==> src/rtl/stage2.sv <==
// Stage 2: captures the stage-1 result on the rising edge of its done flag and
// runs 1..4 key-dependent rotate/XOR rounds, one per clock, before publishing.
module stage2 #(
  parameter int WIDTH = 16,
  parameter int ROT   = 1
) (
  input  logic             clk1,
  input  logic             rst,
  input  logic [4:0]       key_bits,
  input  logic [WIDTH-1:0] stg1_out,
  input  logic             stg1_done,
  input  logic             clr,
  output logic [WIDTH-1:0] stg2_out,
  output logic             done,
  output logic             busy,
  output logic             overrun
);

  localparam logic [0:0] S_IDLE  = 1'b0;
  localparam logic [0:0] S_ROUND = 1'b1;

  logic [0:0]       r_state;
  logic [WIDTH-1:0] r_data;
  logic [4:0]       r_key;
  logic [1:0]       r_cnt;
  logic             r_prev_done;
  logic [WIDTH-1:0] r_out;
  logic             r_done;
  logic             r_busy;
  logic             r_overrun;

  logic             w_event;
  logic [WIDTH-1:0] w_next;

  // One round: rotate left by ROT (wrapping) then XOR in the zero-extended key.
  function automatic logic [WIDTH-1:0] f_round(input logic [WIDTH-1:0] d,
                                               input logic [4:0]       k);
    logic [WIDTH-1:0] rot;
    rot = (d << ROT) | (d >> (WIDTH - ROT));
    return rot ^ {{(WIDTH-5){1'b0}}, k};
  endfunction

  assign w_event = stg1_done & ~r_prev_done;
  assign w_next  = f_round(r_data, r_key);

  always_ff @(posedge clk1 or posedge rst) begin
    if (rst) begin
      r_state     <= S_IDLE;
      r_data      <= '0;
      r_key       <= '0;
      r_cnt       <= '0;
      r_prev_done <= 1'b0;
      r_out       <= '0;
      r_done      <= 1'b0;
      r_busy      <= 1'b0;
      r_overrun   <= 1'b0;
    end else begin
      r_prev_done <= stg1_done;
      if (clr) begin
        // Abort: a coincident capture is dropped and is not an overrun.
        r_state <= S_IDLE;
        r_busy  <= 1'b0;
        r_done  <= 1'b0;
        r_cnt   <= '0;
      end else begin
        case (r_state)
          S_IDLE: begin
            if (w_event) begin
              r_data  <= stg1_out;
              r_key   <= key_bits;
              r_cnt   <= key_bits[1:0];
              r_done  <= 1'b0;
              r_busy  <= 1'b1;
              r_state <= S_ROUND;
            end
          end
          default: begin
            r_data <= w_next;
            if (w_event) r_overrun <= 1'b1;
            if (r_cnt != 2'd0) begin
              r_cnt <= r_cnt - 2'd1;
            end else begin
              r_out   <= w_next;
              r_done  <= 1'b1;
              r_busy  <= 1'b0;
              r_state <= S_IDLE;
            end
          end
        endcase
      end
    end
  end

  assign stg2_out = r_out;
  assign done     = r_done;
  assign busy     = r_busy;
  assign overrun  = r_overrun;

endmodule
==> config.mk <==
export PLATFORM = ihp-sg13g2
export DESIGN_NAME = stage2
export DESIGN_NICKNAME = d
export VERILOG_FILES = /design/src/rtl/stage2.sv
export SDC_FILE = /design/constraint.sdc
export NUM_CORES = 1
export LEC_CHECK = 0
export BUFFER_PORTS_ARGS = -buffer_cell sg13g2_buf_4
export CORE_MARGIN = 24
export CORE_UTILIZATION = 49
export DETAILED_ROUTE_END_ITERATION = 6
export PLACE_DENSITY = 0.78
export SLEW_MARGIN = 20
export SYNTH_ARGS = -nofsm -noshare
export SYNTH_HDL_FRONTEND = slang
export SYNTH_SLANG_ARGS = --single-unit
==> constraint.sdc <==
create_clock -name clk1 -period 1 [get_ports clk1]
set_input_delay 0.1 -clock clk1 [delete_from_list [all_inputs] [get_ports clk1]]
set_output_delay 0.1 -clock clk1 [all_outputs]
set_load 0.01 [all_outputs]
==> results.ini, run 1 <==
[setup_path]
worstPathCellList = o21ai_1, buf_8, buf_1, nand2_1, o21ai_1
ff2ff_setup_slack_ps = 70
worst_setup_path_start_kind = flop
worstSetupEndpointType = flop
crit_type = flop to flop
crit_buf_inv = 2
cp_top_family = flip-flops
cpMostUsedCell = o21ai_1
cp_slowest_stage_delay_ps = 240
arrival_ps = 1010
r2r-end = r_data[15]
critPathSlowestCell = dfrbpq_2
cp_max_fo = 8
r2r_cells = 5
rr_startpoint = r_state
crit_required_ps = 1090

[grt]
grt_max_degree = 9
antenna_found_initial = 0
grt_first_pass_wirelength_um = 10510
grt_pass1_vias = 1574
grt.overflow.total = 0
metal3_usage = 0.08820
grt.total_usage = 0.05407
use_metal2 = 0.1331
grt.busiest_layer = Metal2
metal4_usage = 0

[place]
place_inst = 227
numPortBuffers = 43
pre_cts_slack_ps = 46.35
dpl-instance-area_um2 = 4284
gp_congestion = 0.5079
dp_hpwl_um = 5354

[floorplanning]
num_rows = 21
die-area_um2 = 17780
num_tap_cells = 0
io_pins = 44
initial_core_util = 0.5292
die_w_um = 133.3
fp.dieH_um = 133.3
core_um2 = 6744

[timing]
relSlewSlack = 0.9129
min_period_over_period = 0.9257
fanout_violations = 0
fmax_mhz = 1080
setup_viol = 0
setup_tns_ps = 0
post-route-worst-setup-slack_ps = 74.31
drv_slew = 0
rsz0062_at_grt = false
whs_ps = 54.76
final.min_clock_period_ps = 925.7
max_slew.worst_pin.slew_ps = 218.3
hold_viol = 0
finClkSkew_ps = 4.995

[clocking]
cts_buffers = 9
htree_levels = 3
root_buffer = buf_4
clk_latency_ps = 230
cts_buffer_depth = 2
clk_pin_slew_worst_paths_ps = 50
post-cts-setup-buffers = 0
cts_tree = done
clock-sinks = 44

[drt]
dr.first_iter.drc_count = 60
wl_metal3_um = 3177
wl_per_cell_um = 27.83
metal4_length_um = 92
first_pass_iters = 4
drt-total-wl_um = 6706
ant_nets = 0
drcViolationCount = 0
via_count = 1458
wl_metal2_um = 3435
vias_per_cell = 6.050

[cells_and_area]
n_antenna_cell = 0
fin_nets = 264
area_growth_pct = 24.81
finalInstanceArea_um2 = 4454
layout-drive-gt1-share = 0.2988
layout.cells.non_filler = 241

[logic_synthesis]
synth_seq_cells = 44
synthesis.area_um2 = 3569
synth_area_leaders = dfrbpq_1 (60%), mux2_1 (8.1%), a21oi_1 (4.3%)
yosysSeqAreaShare = 0.6040
synth_cells = 168
synth_nets = 193
yosysTopAreaCell = dfrbpq_1
yosysWarnings = 1
ys_types = 27
synth_top_area_frac = 0.6040
avgSynthCellArea_um2 = 21.24

[pwr]
ir_drop_v = 0.005713
p_per_area_nw_per_um2 = 1072
leakage_nw = 176.7

[worst_hold_path]
holdPathStages = 3
hold_class = input port to flop
min_from = key_bits[0]
holdPathEnd = r_cnt[0]

[job]
cap_violations = 0

[run_status]
status = finished, final reports clean

how the worst max path moves through the flow:
stage,start,endpoint,slack (ps),depth (start not counted)
3_5_place_dp,r_state,r_data[15],50,5
5_1_grt,r_state,r_data[9],20,5
2_1_floorplan,r_state,stg2_out[0],100,5
4_1_cts,r_state,r_data[15],30,5
6_report,r_state,r_data[15],70,5
3_3_place_gp,r_state,stg2_out[4],110,5
what timing repair did:
item	in CTS	in global routing
hold buffers	1	0
endpoints found under the setup margin	0	8
gates resized for setup	0	1
endpoints found under the hold margin	1	0
power breakdown:
group	switching [mW]	total [mW]	internal (mW)
Combinational	0.328	0.898	0.570
Clock	0.373	0.715	0.342
Sequential	0.191	3.16	2.97
Total	0.893	4.78	3.88
layout make-up:
cell class,count,area [um2]
fill,320,2290
sequential,44,2157
multi-input combinational,111,1263
timing repair buffer,68,847.3
clock buffer,9,130.6
inverter,5,34.47
clock inverter,4,21.77
worst reg2reg max path: cells and delay by family (launching register included):
family / cells / stage delay [ps]
DFF: 1 / 240
buffers and inverters: 2 / 240
AOI/OAI and AO/OA: 2 / 230
and+or+nand+nor: 1 / 70
cells by family after synthesis:
kind of cell	synth area share
mux	0.1149
flops	0.6040
buf+inv	0.04220
xor+xnor	0.02034
simple gates	0.1088
compound gates	0.1098
cell usage in the layout (no fill, tap or decap), types with 6 or more instances in the layout:
cell type / count
buf_1: 17
a22oi_1: 6
and2_1: 12
dfrbpq_1: 43
inv_1: 7
mux2_1: 16
mux2_2: 6
a21oi_1: 17
nand2_1: 15
o21ai_1: 16
buf_4: 53
synth_stat cells, drive strengths merged:
cell    count
and2       12
and3        3
nor2b       1
nand3       1
inv         5
a21oi      17
and4        1
buf         8
o21ai      16
nand2b      3
nand2      16
a21o        1
xor2        5
a221oi      1
nor3        2
a22oi       6
nor2        4
dfrbpq     44
mux2       22
stage by stage:
step,util,power (mW)
2_1_floorplan,-,3.572
3_3_place_gp,0.6352,4.076
3_5_place_dp,0.6352,4.112
4_1_cts,0.6602,4.830
5_1_grt,0.6605,5.003
6_report,0.6605,4.777
metal layers:
metal / part of all wire / vias up
Metal1: - / 763
Metal2: 0.51 / 682
Metal3: 0.47 / 13
Metal4: 0.014 / 0
Metal5: 0 / -
flip-flops by register name (all words and copies together), names as in the netlist:
name         flops
overrun          1
busy             1
stg2_out        16
r_key            5
r_data          16
r_prev_done      1
r_cnt            2
done             1
r_state          1
Power figures use the tool's default switching activity.
==> inputs of run 2 (changes only) <==
--- a/config.mk
+++ b/config.mk
@@ -6,11 +6,13 @@
 export NUM_CORES = 1
 export LEC_CHECK = 0
 export BUFFER_PORTS_ARGS = -buffer_cell sg13g2_buf_4
+export CELL_PAD_IN_SITES_DETAIL_PLACEMENT = 0
+export CELL_PAD_IN_SITES_GLOBAL_PLACEMENT = 2
+export CORE_ASPECT_RATIO = 0.75
 export CORE_MARGIN = 24
-export CORE_UTILIZATION = 49
+export CORE_UTILIZATION = 34
 export DETAILED_ROUTE_END_ITERATION = 6
 export PLACE_DENSITY = 0.78
-export SLEW_MARGIN = 20
 export SYNTH_ARGS = -nofsm -noshare
 export SYNTH_HDL_FRONTEND = slang
 export SYNTH_SLANG_ARGS = --single-unit
==> run 2 against run 1 <==
- design area rose by 0.49%
- non-clock buffer count rose by 3
- clock skew is essentially flat
- routed wire length fell by 0.67%
- combinational power down 1%
- via count shrank 4.5%
- sequential share of layout area down 0.24 points
- clock power rose by 3.5%
- clock-buffer cell count is the same
- flip-flop and latch count unchanged
- sequential power hardly changed
- critical endpoint is now r_key[4]
==> results.ini, run 2 (synthesized netlist as in run 1, its figures left out) <==
[timing]
fmax_mhz = 1112  ; +3.0%
setup_viol = 0  ; unchanged
max_slew.worst_pin.slew_ps = 234.9  ; +16.58 ps
fanout_violations = 0  ; unchanged
final.min_clock_period_ps = 898.9  ; -26.77 ps
setup_tns_ps = 0  ; unchanged
min_period_over_period = 0.8989  ; -0.02677
rsz0062_at_grt = false
finClkSkew_ps = 5.369  ; +0.3743 ps
hold_viol = 0  ; unchanged
post-route-worst-setup-slack_ps = 101.1  ; +26.77 ps
drv_slew = 0  ; unchanged
relSlewSlack = 0.9063  ; -0.006614

[place]
gp_congestion = 0.5254  ; +3.4%
pre_cts_slack_ps = 40.92  ; -5.428 ps
numPortBuffers = 43  ; unchanged
dp_hpwl_um = 5297  ; -1.1%

[cells_and_area]
nFillCells = 564  ; +76%
n_antenna_cell = 0  ; unchanged
fin_nets = 267  ; +1.1%
final_common_cell = buf_4
layout-drive-gt1-share = 0.3033  ; +0.004524
area_growth_pct = 25.42
layout_common_cells = buf_4 (55), dfrbpq_1 (43), buf_1 (18)

[setup_path]
rr_startpoint = r_prev_done
critPathSlowestCell = dfrbpq_1
crit_required_ps = 1110  ; +20 ps
ff2ff_setup_slack_ps = 100  ; +30 ps
cp_max_fo = 7  ; -1
critPathLaunch = r_prev_done
arrival_ps = 1010  ; about the same
r2r_cells = 4  ; -1
worstPathCellList = nand2b_1, nor3_2, buf_2, mux2_1
cp_slowest_stage_delay_ps = 190  ; -50 ps
worstSetupEndpointType = flop
crit_end = r_key[4]
r2r-end = r_key[4]
worst_setup_path_start_kind = flop
crit_type = flop to flop

[drt]
ant_nets = 0  ; unchanged
drcViolationCount = 0  ; unchanged
wl_per_cell_um = 27.30  ; -1.9%
first_pass_iters = 4  ; unchanged
dr.first_iter.drc_count = 47  ; -22%
via_count = 1393  ; -4.5%
drt-total-wl_um = 6661  ; -0.67%
vias_per_cell = 5.709  ; -5.6%

[worst_hold_path]
hold_class = input port to flop

[floorplanning]
num_tap_cells = 0  ; unchanged
die_w_um = 166.3  ; +25%
initial_core_util = 0.3635  ; -0.1657
fp.dieH_um = 136.7  ; +2.5%
num_rows = 22  ; +4.8%
io_pins = 44  ; unchanged
die-area_um2 = 22740  ; +28%
core_um2 = 9820  ; +46%

[pwr]
p_per_area_nw_per_um2 = 1068  ; -0.44%
leakage_nw = 368.1  ; +110%
ir_drop_v = 0.009411  ; +65%

[clocking]
clk_latency_ps = 230  ; about the same
htree_levels = 3  ; unchanged
clock-sinks = 44  ; unchanged
cts_buffers = 9  ; unchanged
clk_pin_slew_worst_paths_ps = 50  ; about the same
cts_buffer_depth = 2  ; unchanged
cts_tree = done
post-cts-setup-buffers = 0  ; unchanged
root_buffer = buf_4

[grt]
grt_pass1_vias = 1551  ; -1.5%
grt.total_usage = 0.04331  ; -0.01077
grt_max_degree = 9  ; unchanged
grt.overflow.total = 0  ; unchanged
antenna_found_initial = 0  ; unchanged
grt_first_pass_wirelength_um = 10660  ; +1.4%

[job]
cap_violations = 0  ; unchanged

[run_status]
status = finished, final reports clean

-- run 2: cell types whose count changed in the layout (fill, tap and decap cells not counted), sizes merged --
cell	previous run	this run
buf	76	79
-- run 2: critical path, delay by kind of cell, from the launching register on --
family	cells	cell delay, ps
buffers and inverters	1	150
AND/OR/NAND/NOR	2	270
multiplexers	1	180
flip-flops	1	190
-- run 2: worst min-delay path by stage --
stage	from	depth (start not counted)	endpoint
global placement	stg1_done	1	r_prev_done
finish	key_bits[0]	3	r_cnt[0]
detailed placement	stg1_done	1	r_prev_done
global route	key_bits[2]	2	r_key[2]
floorplan	stg1_done	0	r_prev_done
CTS	key_bits[0]	3	r_cnt[0]
-- run 2: power by group --
part           total, mW  internal (mW)  switching (mW)
registers           3.15           2.97           0.182
logic              0.886          0.571           0.315
clock network      0.740          0.343           0.397
total               4.78           3.88           0.894
-- run 2: timing repair --
item,CTS,global route
hold buffers,1,0
hold endpoints to repair,1,0
resized for setup,0,1
endpoints found under the setup margin,0,6
-- run 2: layout make-up --
cell class              count  area [um2]  area share
inverters                   5       34.47    0.007702
clock inverters             4       21.77    0.004864
flip-flops and latches     44        2157      0.4820
multi-input cells         111        1263      0.2821
clock buffers               9       130.6     0.02919
repair buffers             71       869.1      0.1942
-- run 2: per-stage QoR --
stage / area, um2 / utilization / power, mW / cells / hold WS [ps]
2_1_floorplan: 3571 / - / 3.572 / 168 / 132.2
3_3_place_gp: 4306 / 0.4385 / 4.103 / 230 / 199.4
3_5_place_dp: 4306 / 0.4385 / 4.106 / 230 / 199.9
4_1_cts: 4474 / 0.4557 / 4.845 / 244 / 44.32
5_1_grt: 4476 / 0.4558 / 5.029 / 244 / 31.58
6_report: 4476 / 0.4558 / 4.779 / 244 / 49.90
-- run 2: routing by layer --
metal | vias to the layer above | wire, um | GRT usage
Metal1 | 767 | - | -
Metal2 | 618 | 3242 | 0.1017
Metal3 | 8 | 3394 | 0.07503
Metal4 | 0 | 24 | 0
Metal5 | - | 0 | 0
==> inputs of run 3 (changes only) <==
--- a/config.mk
+++ b/config.mk
@@ -12,6 +12,7 @@
 export CORE_MARGIN = 24
 export CORE_UTILIZATION = 34
 export DETAILED_ROUTE_END_ITERATION = 6
+export GPL_TIMING_DRIVEN = 0
 export PLACE_DENSITY = 0.78
 export SYNTH_ARGS = -nofsm -noshare
 export SYNTH_HDL_FRONTEND = slang
==> run 3 against run 2 <==
- combinational power rose by 4.6%
- critical path depth rose by 1
- sequential share of layout area fell by 1.7 points
- final cell count rose by 1.6%
- clock power fell by 0.8%
- first-iteration DRC count rose by 34%
- design area rose by 3.7%
- die area did not move
- clock skew fell by 1.4 ps
==> results.ini, run 3 (synthesized netlist as in run 1, its figures left out) <==
[setup_path]
worst_setup_path_start_kind = flop
rr_startpoint = r_cnt[0]
ff2ff_setup_slack_ps = 80  ; -20 ps
critPathLaunch = r_cnt[0]
cp_slowest_stage_delay_ps = 200  ; about the same
crit_required_ps = 1110  ; about the same
r2r-end = stg2_out[12]
cp_max_fo = 8  ; +1
arrival_ps = 1040  ; +30 ps
worstPathCellList = nor2_2, nand2_2, buf_8, buf_2, mux2_1
crit_type = flop to flop
r2r_cells = 5  ; +1
worstSetupEndpointType = flop
critPathSlowestCell = dfrbpq_1

[pwr]
switching_share = 0.1879  ; +0.0008847
p_int_mw = 3.912  ; +0.69%
switching_power_mw = 0.9053  ; +1.3%
leakage_nw = 357.1  ; -3.0%
ir_drop_v = 0.01919  ; +100%
p_comb_frac = 0.192  ; +0.007
p_per_area_nw_per_um2 = 1038  ; -2.8%
p_clk_frac = 0.152  ; -0.003
p_seq_frac = 0.655  ; -0.005

[clocking]
clk_latency_ps = 230  ; about the same
clk_pin_slew_worst_paths_ps = 40  ; about the same
root_buffer = buf_4
clock-sinks = 44  ; unchanged
cts_buffers = 9  ; unchanged
htree_levels = 3  ; unchanged
cts_tree = done
cts_buffer_depth = 2  ; unchanged

[grt]
antenna_found_initial = 0  ; unchanged
grt_pass1_vias = 1662  ; +7.2%
grt_max_degree = 9  ; unchanged
grt.overflow.total = 0  ; unchanged
grt_first_pass_wirelength_um = 11320  ; +6.2%
grt.total_usage = 0.04601  ; +0.002701

[drt]
ant_nets = 0  ; unchanged
via_count = 1440  ; +3.4%
dr.first_iter.drc_count = 63  ; +34%
drcViolationCount = 0  ; unchanged
first_pass_iters = 4  ; unchanged
vias_per_cell = 5.806  ; +1.7%
wl_per_cell_um = 28.98  ; +6.1%
drt-total-wl_um = 7186  ; +7.9%

[worst_hold_path]
holdPathEnd = r_cnt[0]
hold_class = input port to flop
min_from = key_bits[0]
holdPathStages = 3  ; unchanged

[cells_and_area]
final_common_cell = buf_4
fin_nets = 271  ; +1.5%
area_growth_pct = 30.10
layout-drive-gt1-share = 0.3347  ; +0.03140
n_antenna_cell = 0  ; unchanged
nFillCells = 564  ; unchanged
fin_util = 0.4728  ; +0.01700
layout_common_cells = buf_4 (51), dfrbpq_1 (42), a21oi_1 (17)

[timing]
finClkSkew_ps = 3.978  ; -1.391 ps
drv_slew = 0  ; unchanged
max_slew.worst_pin.slew_ps = 234.6  ; -0.2885 ps
setup_viol = 0  ; unchanged
rsz0062_at_grt = true
hold_viol = 0  ; unchanged
post-route-worst-setup-slack_ps = 78.71  ; -22.37 ps
fmax_mhz = 1085  ; -2.4%
min_period_over_period = 0.9213  ; +0.02237
whs_ps = 54.76  ; +4.867 ps
fanout_violations = 0  ; unchanged
final.min_clock_period_ps = 921.3  ; +22.37 ps
relSlewSlack = 0.9064  ; about the same

[place]
dp_hpwl_um = 5579  ; +5.3%
pre_cts_slack_ps = -419.8  ; -460.7 ps
gp_congestion = 0.5086  ; -3.2%
numPortBuffers = 42  ; -2.3%

[job]
cap_violations = 0  ; unchanged

[floorplanning]
num_tap_cells = 0  ; unchanged
num_rows = 22  ; unchanged
initial_core_util = 0.3635  ; unchanged
core_um2 = 9820  ; unchanged
fp.dieH_um = 136.7  ; unchanged
die_w_um = 166.3  ; unchanged
io_pins = 44  ; unchanged
die-area_um2 = 22740  ; unchanged

[run_status]
status = finished, final reports clean

[run 3: changes by cell type in the layout (fill, tap and decap cells not counted)]
cell / before / now
buf_1: 18 / 16
buf_16: 0 / 1
buf_2: 6 / 8
buf_4: 55 / 51
buf_8: 0 / 7
dfrbpq_1: 43 / 42
dfrbpq_2: 1 / 2
nand2b_1: 3 / 2
nand2b_2: 0 / 1
nor2_1: 3 / 2
nor2_2: 1 / 2
[run 3: worst max-delay path by stage]
stage,endpoint,slack [ps],cells after the start
floorplan,stg2_out[0],100,5
global placement,stg2_out[1],-120,5
detailed placement,stg2_out[13],-420,7
CTS,r_data[5],2,8
global route,r_data[5],-8,8
finish,stg2_out[12],80,5
[run 3: cell type report]
class | count | area (um2) | area share
flip-flops and latches | 44 | 2159 | 0.4650
clock buffers | 9 | 130.6 | 0.02814
clock inverters | 4 | 21.77 | 0.004689
inverters | 5 | 34.47 | 0.007425
plain buffers | 8 | 136.1 | 0.02931
repair buffers | 67 | 889.1 | 0.1915
multi-input cells | 111 | 1272 | 0.2739
[run 3: per-stage QoR]
step / power, mW / setup TNS [ps] / area (um2) / cells
final: 4.817 / 0 / 4643 / 248
after global routing: 5.047 / -8.382 / 4643 / 248
after CTS: 4.846 / 0 / 4541 / 244
after detailed placement: 4.106 / -7638 / 4289 / 225
after global placement: 4.082 / -1678 / 4180 / 210
after floorplan: 3.572 / 0 / 3571 / 168
[run 3: repair_timing]
item	in CTS	in global routing
pin swaps	3	1
hold buffers	1	0
hold endpoints to repair	1	0
setup buffers	5	4
endpoints found under the setup margin	38	31
resized for setup	14	10
[run 3: critical path: cells and delay by family, from the launching register on]
kind	cells	cell delay [ps]
buffers and inverters	2	230
DFF	1	200
muxes	1	160
and+or+nand+nor	2	210
[run 3: power by group through the flow]
stage | Combinational, mW | Clock, mW | Sequential, mW
2_1_floorplan | 0.385 | 0 | 3.19
3_3_place_gp | 0.894 | 0 | 3.19
3_5_place_dp | 0.918 | 0 | 3.19
4_1_cts | 0.933 | 0.749 | 3.16
5_1_grt | 1.02 | 0.817 | 3.21
6_report | 0.927 | 0.734 | 3.16
[run 3: per-layer routing]
layer,routed length [um],part of all wire,vias to the layer above,global-route usage
Metal5,3,0.00042,-,0
Metal4,32,0.0045,2,0
Metal3,3720,0.52,12,0.08330
Metal1,-,-,781,-
Metal2,3429,0.48,645,0.1031
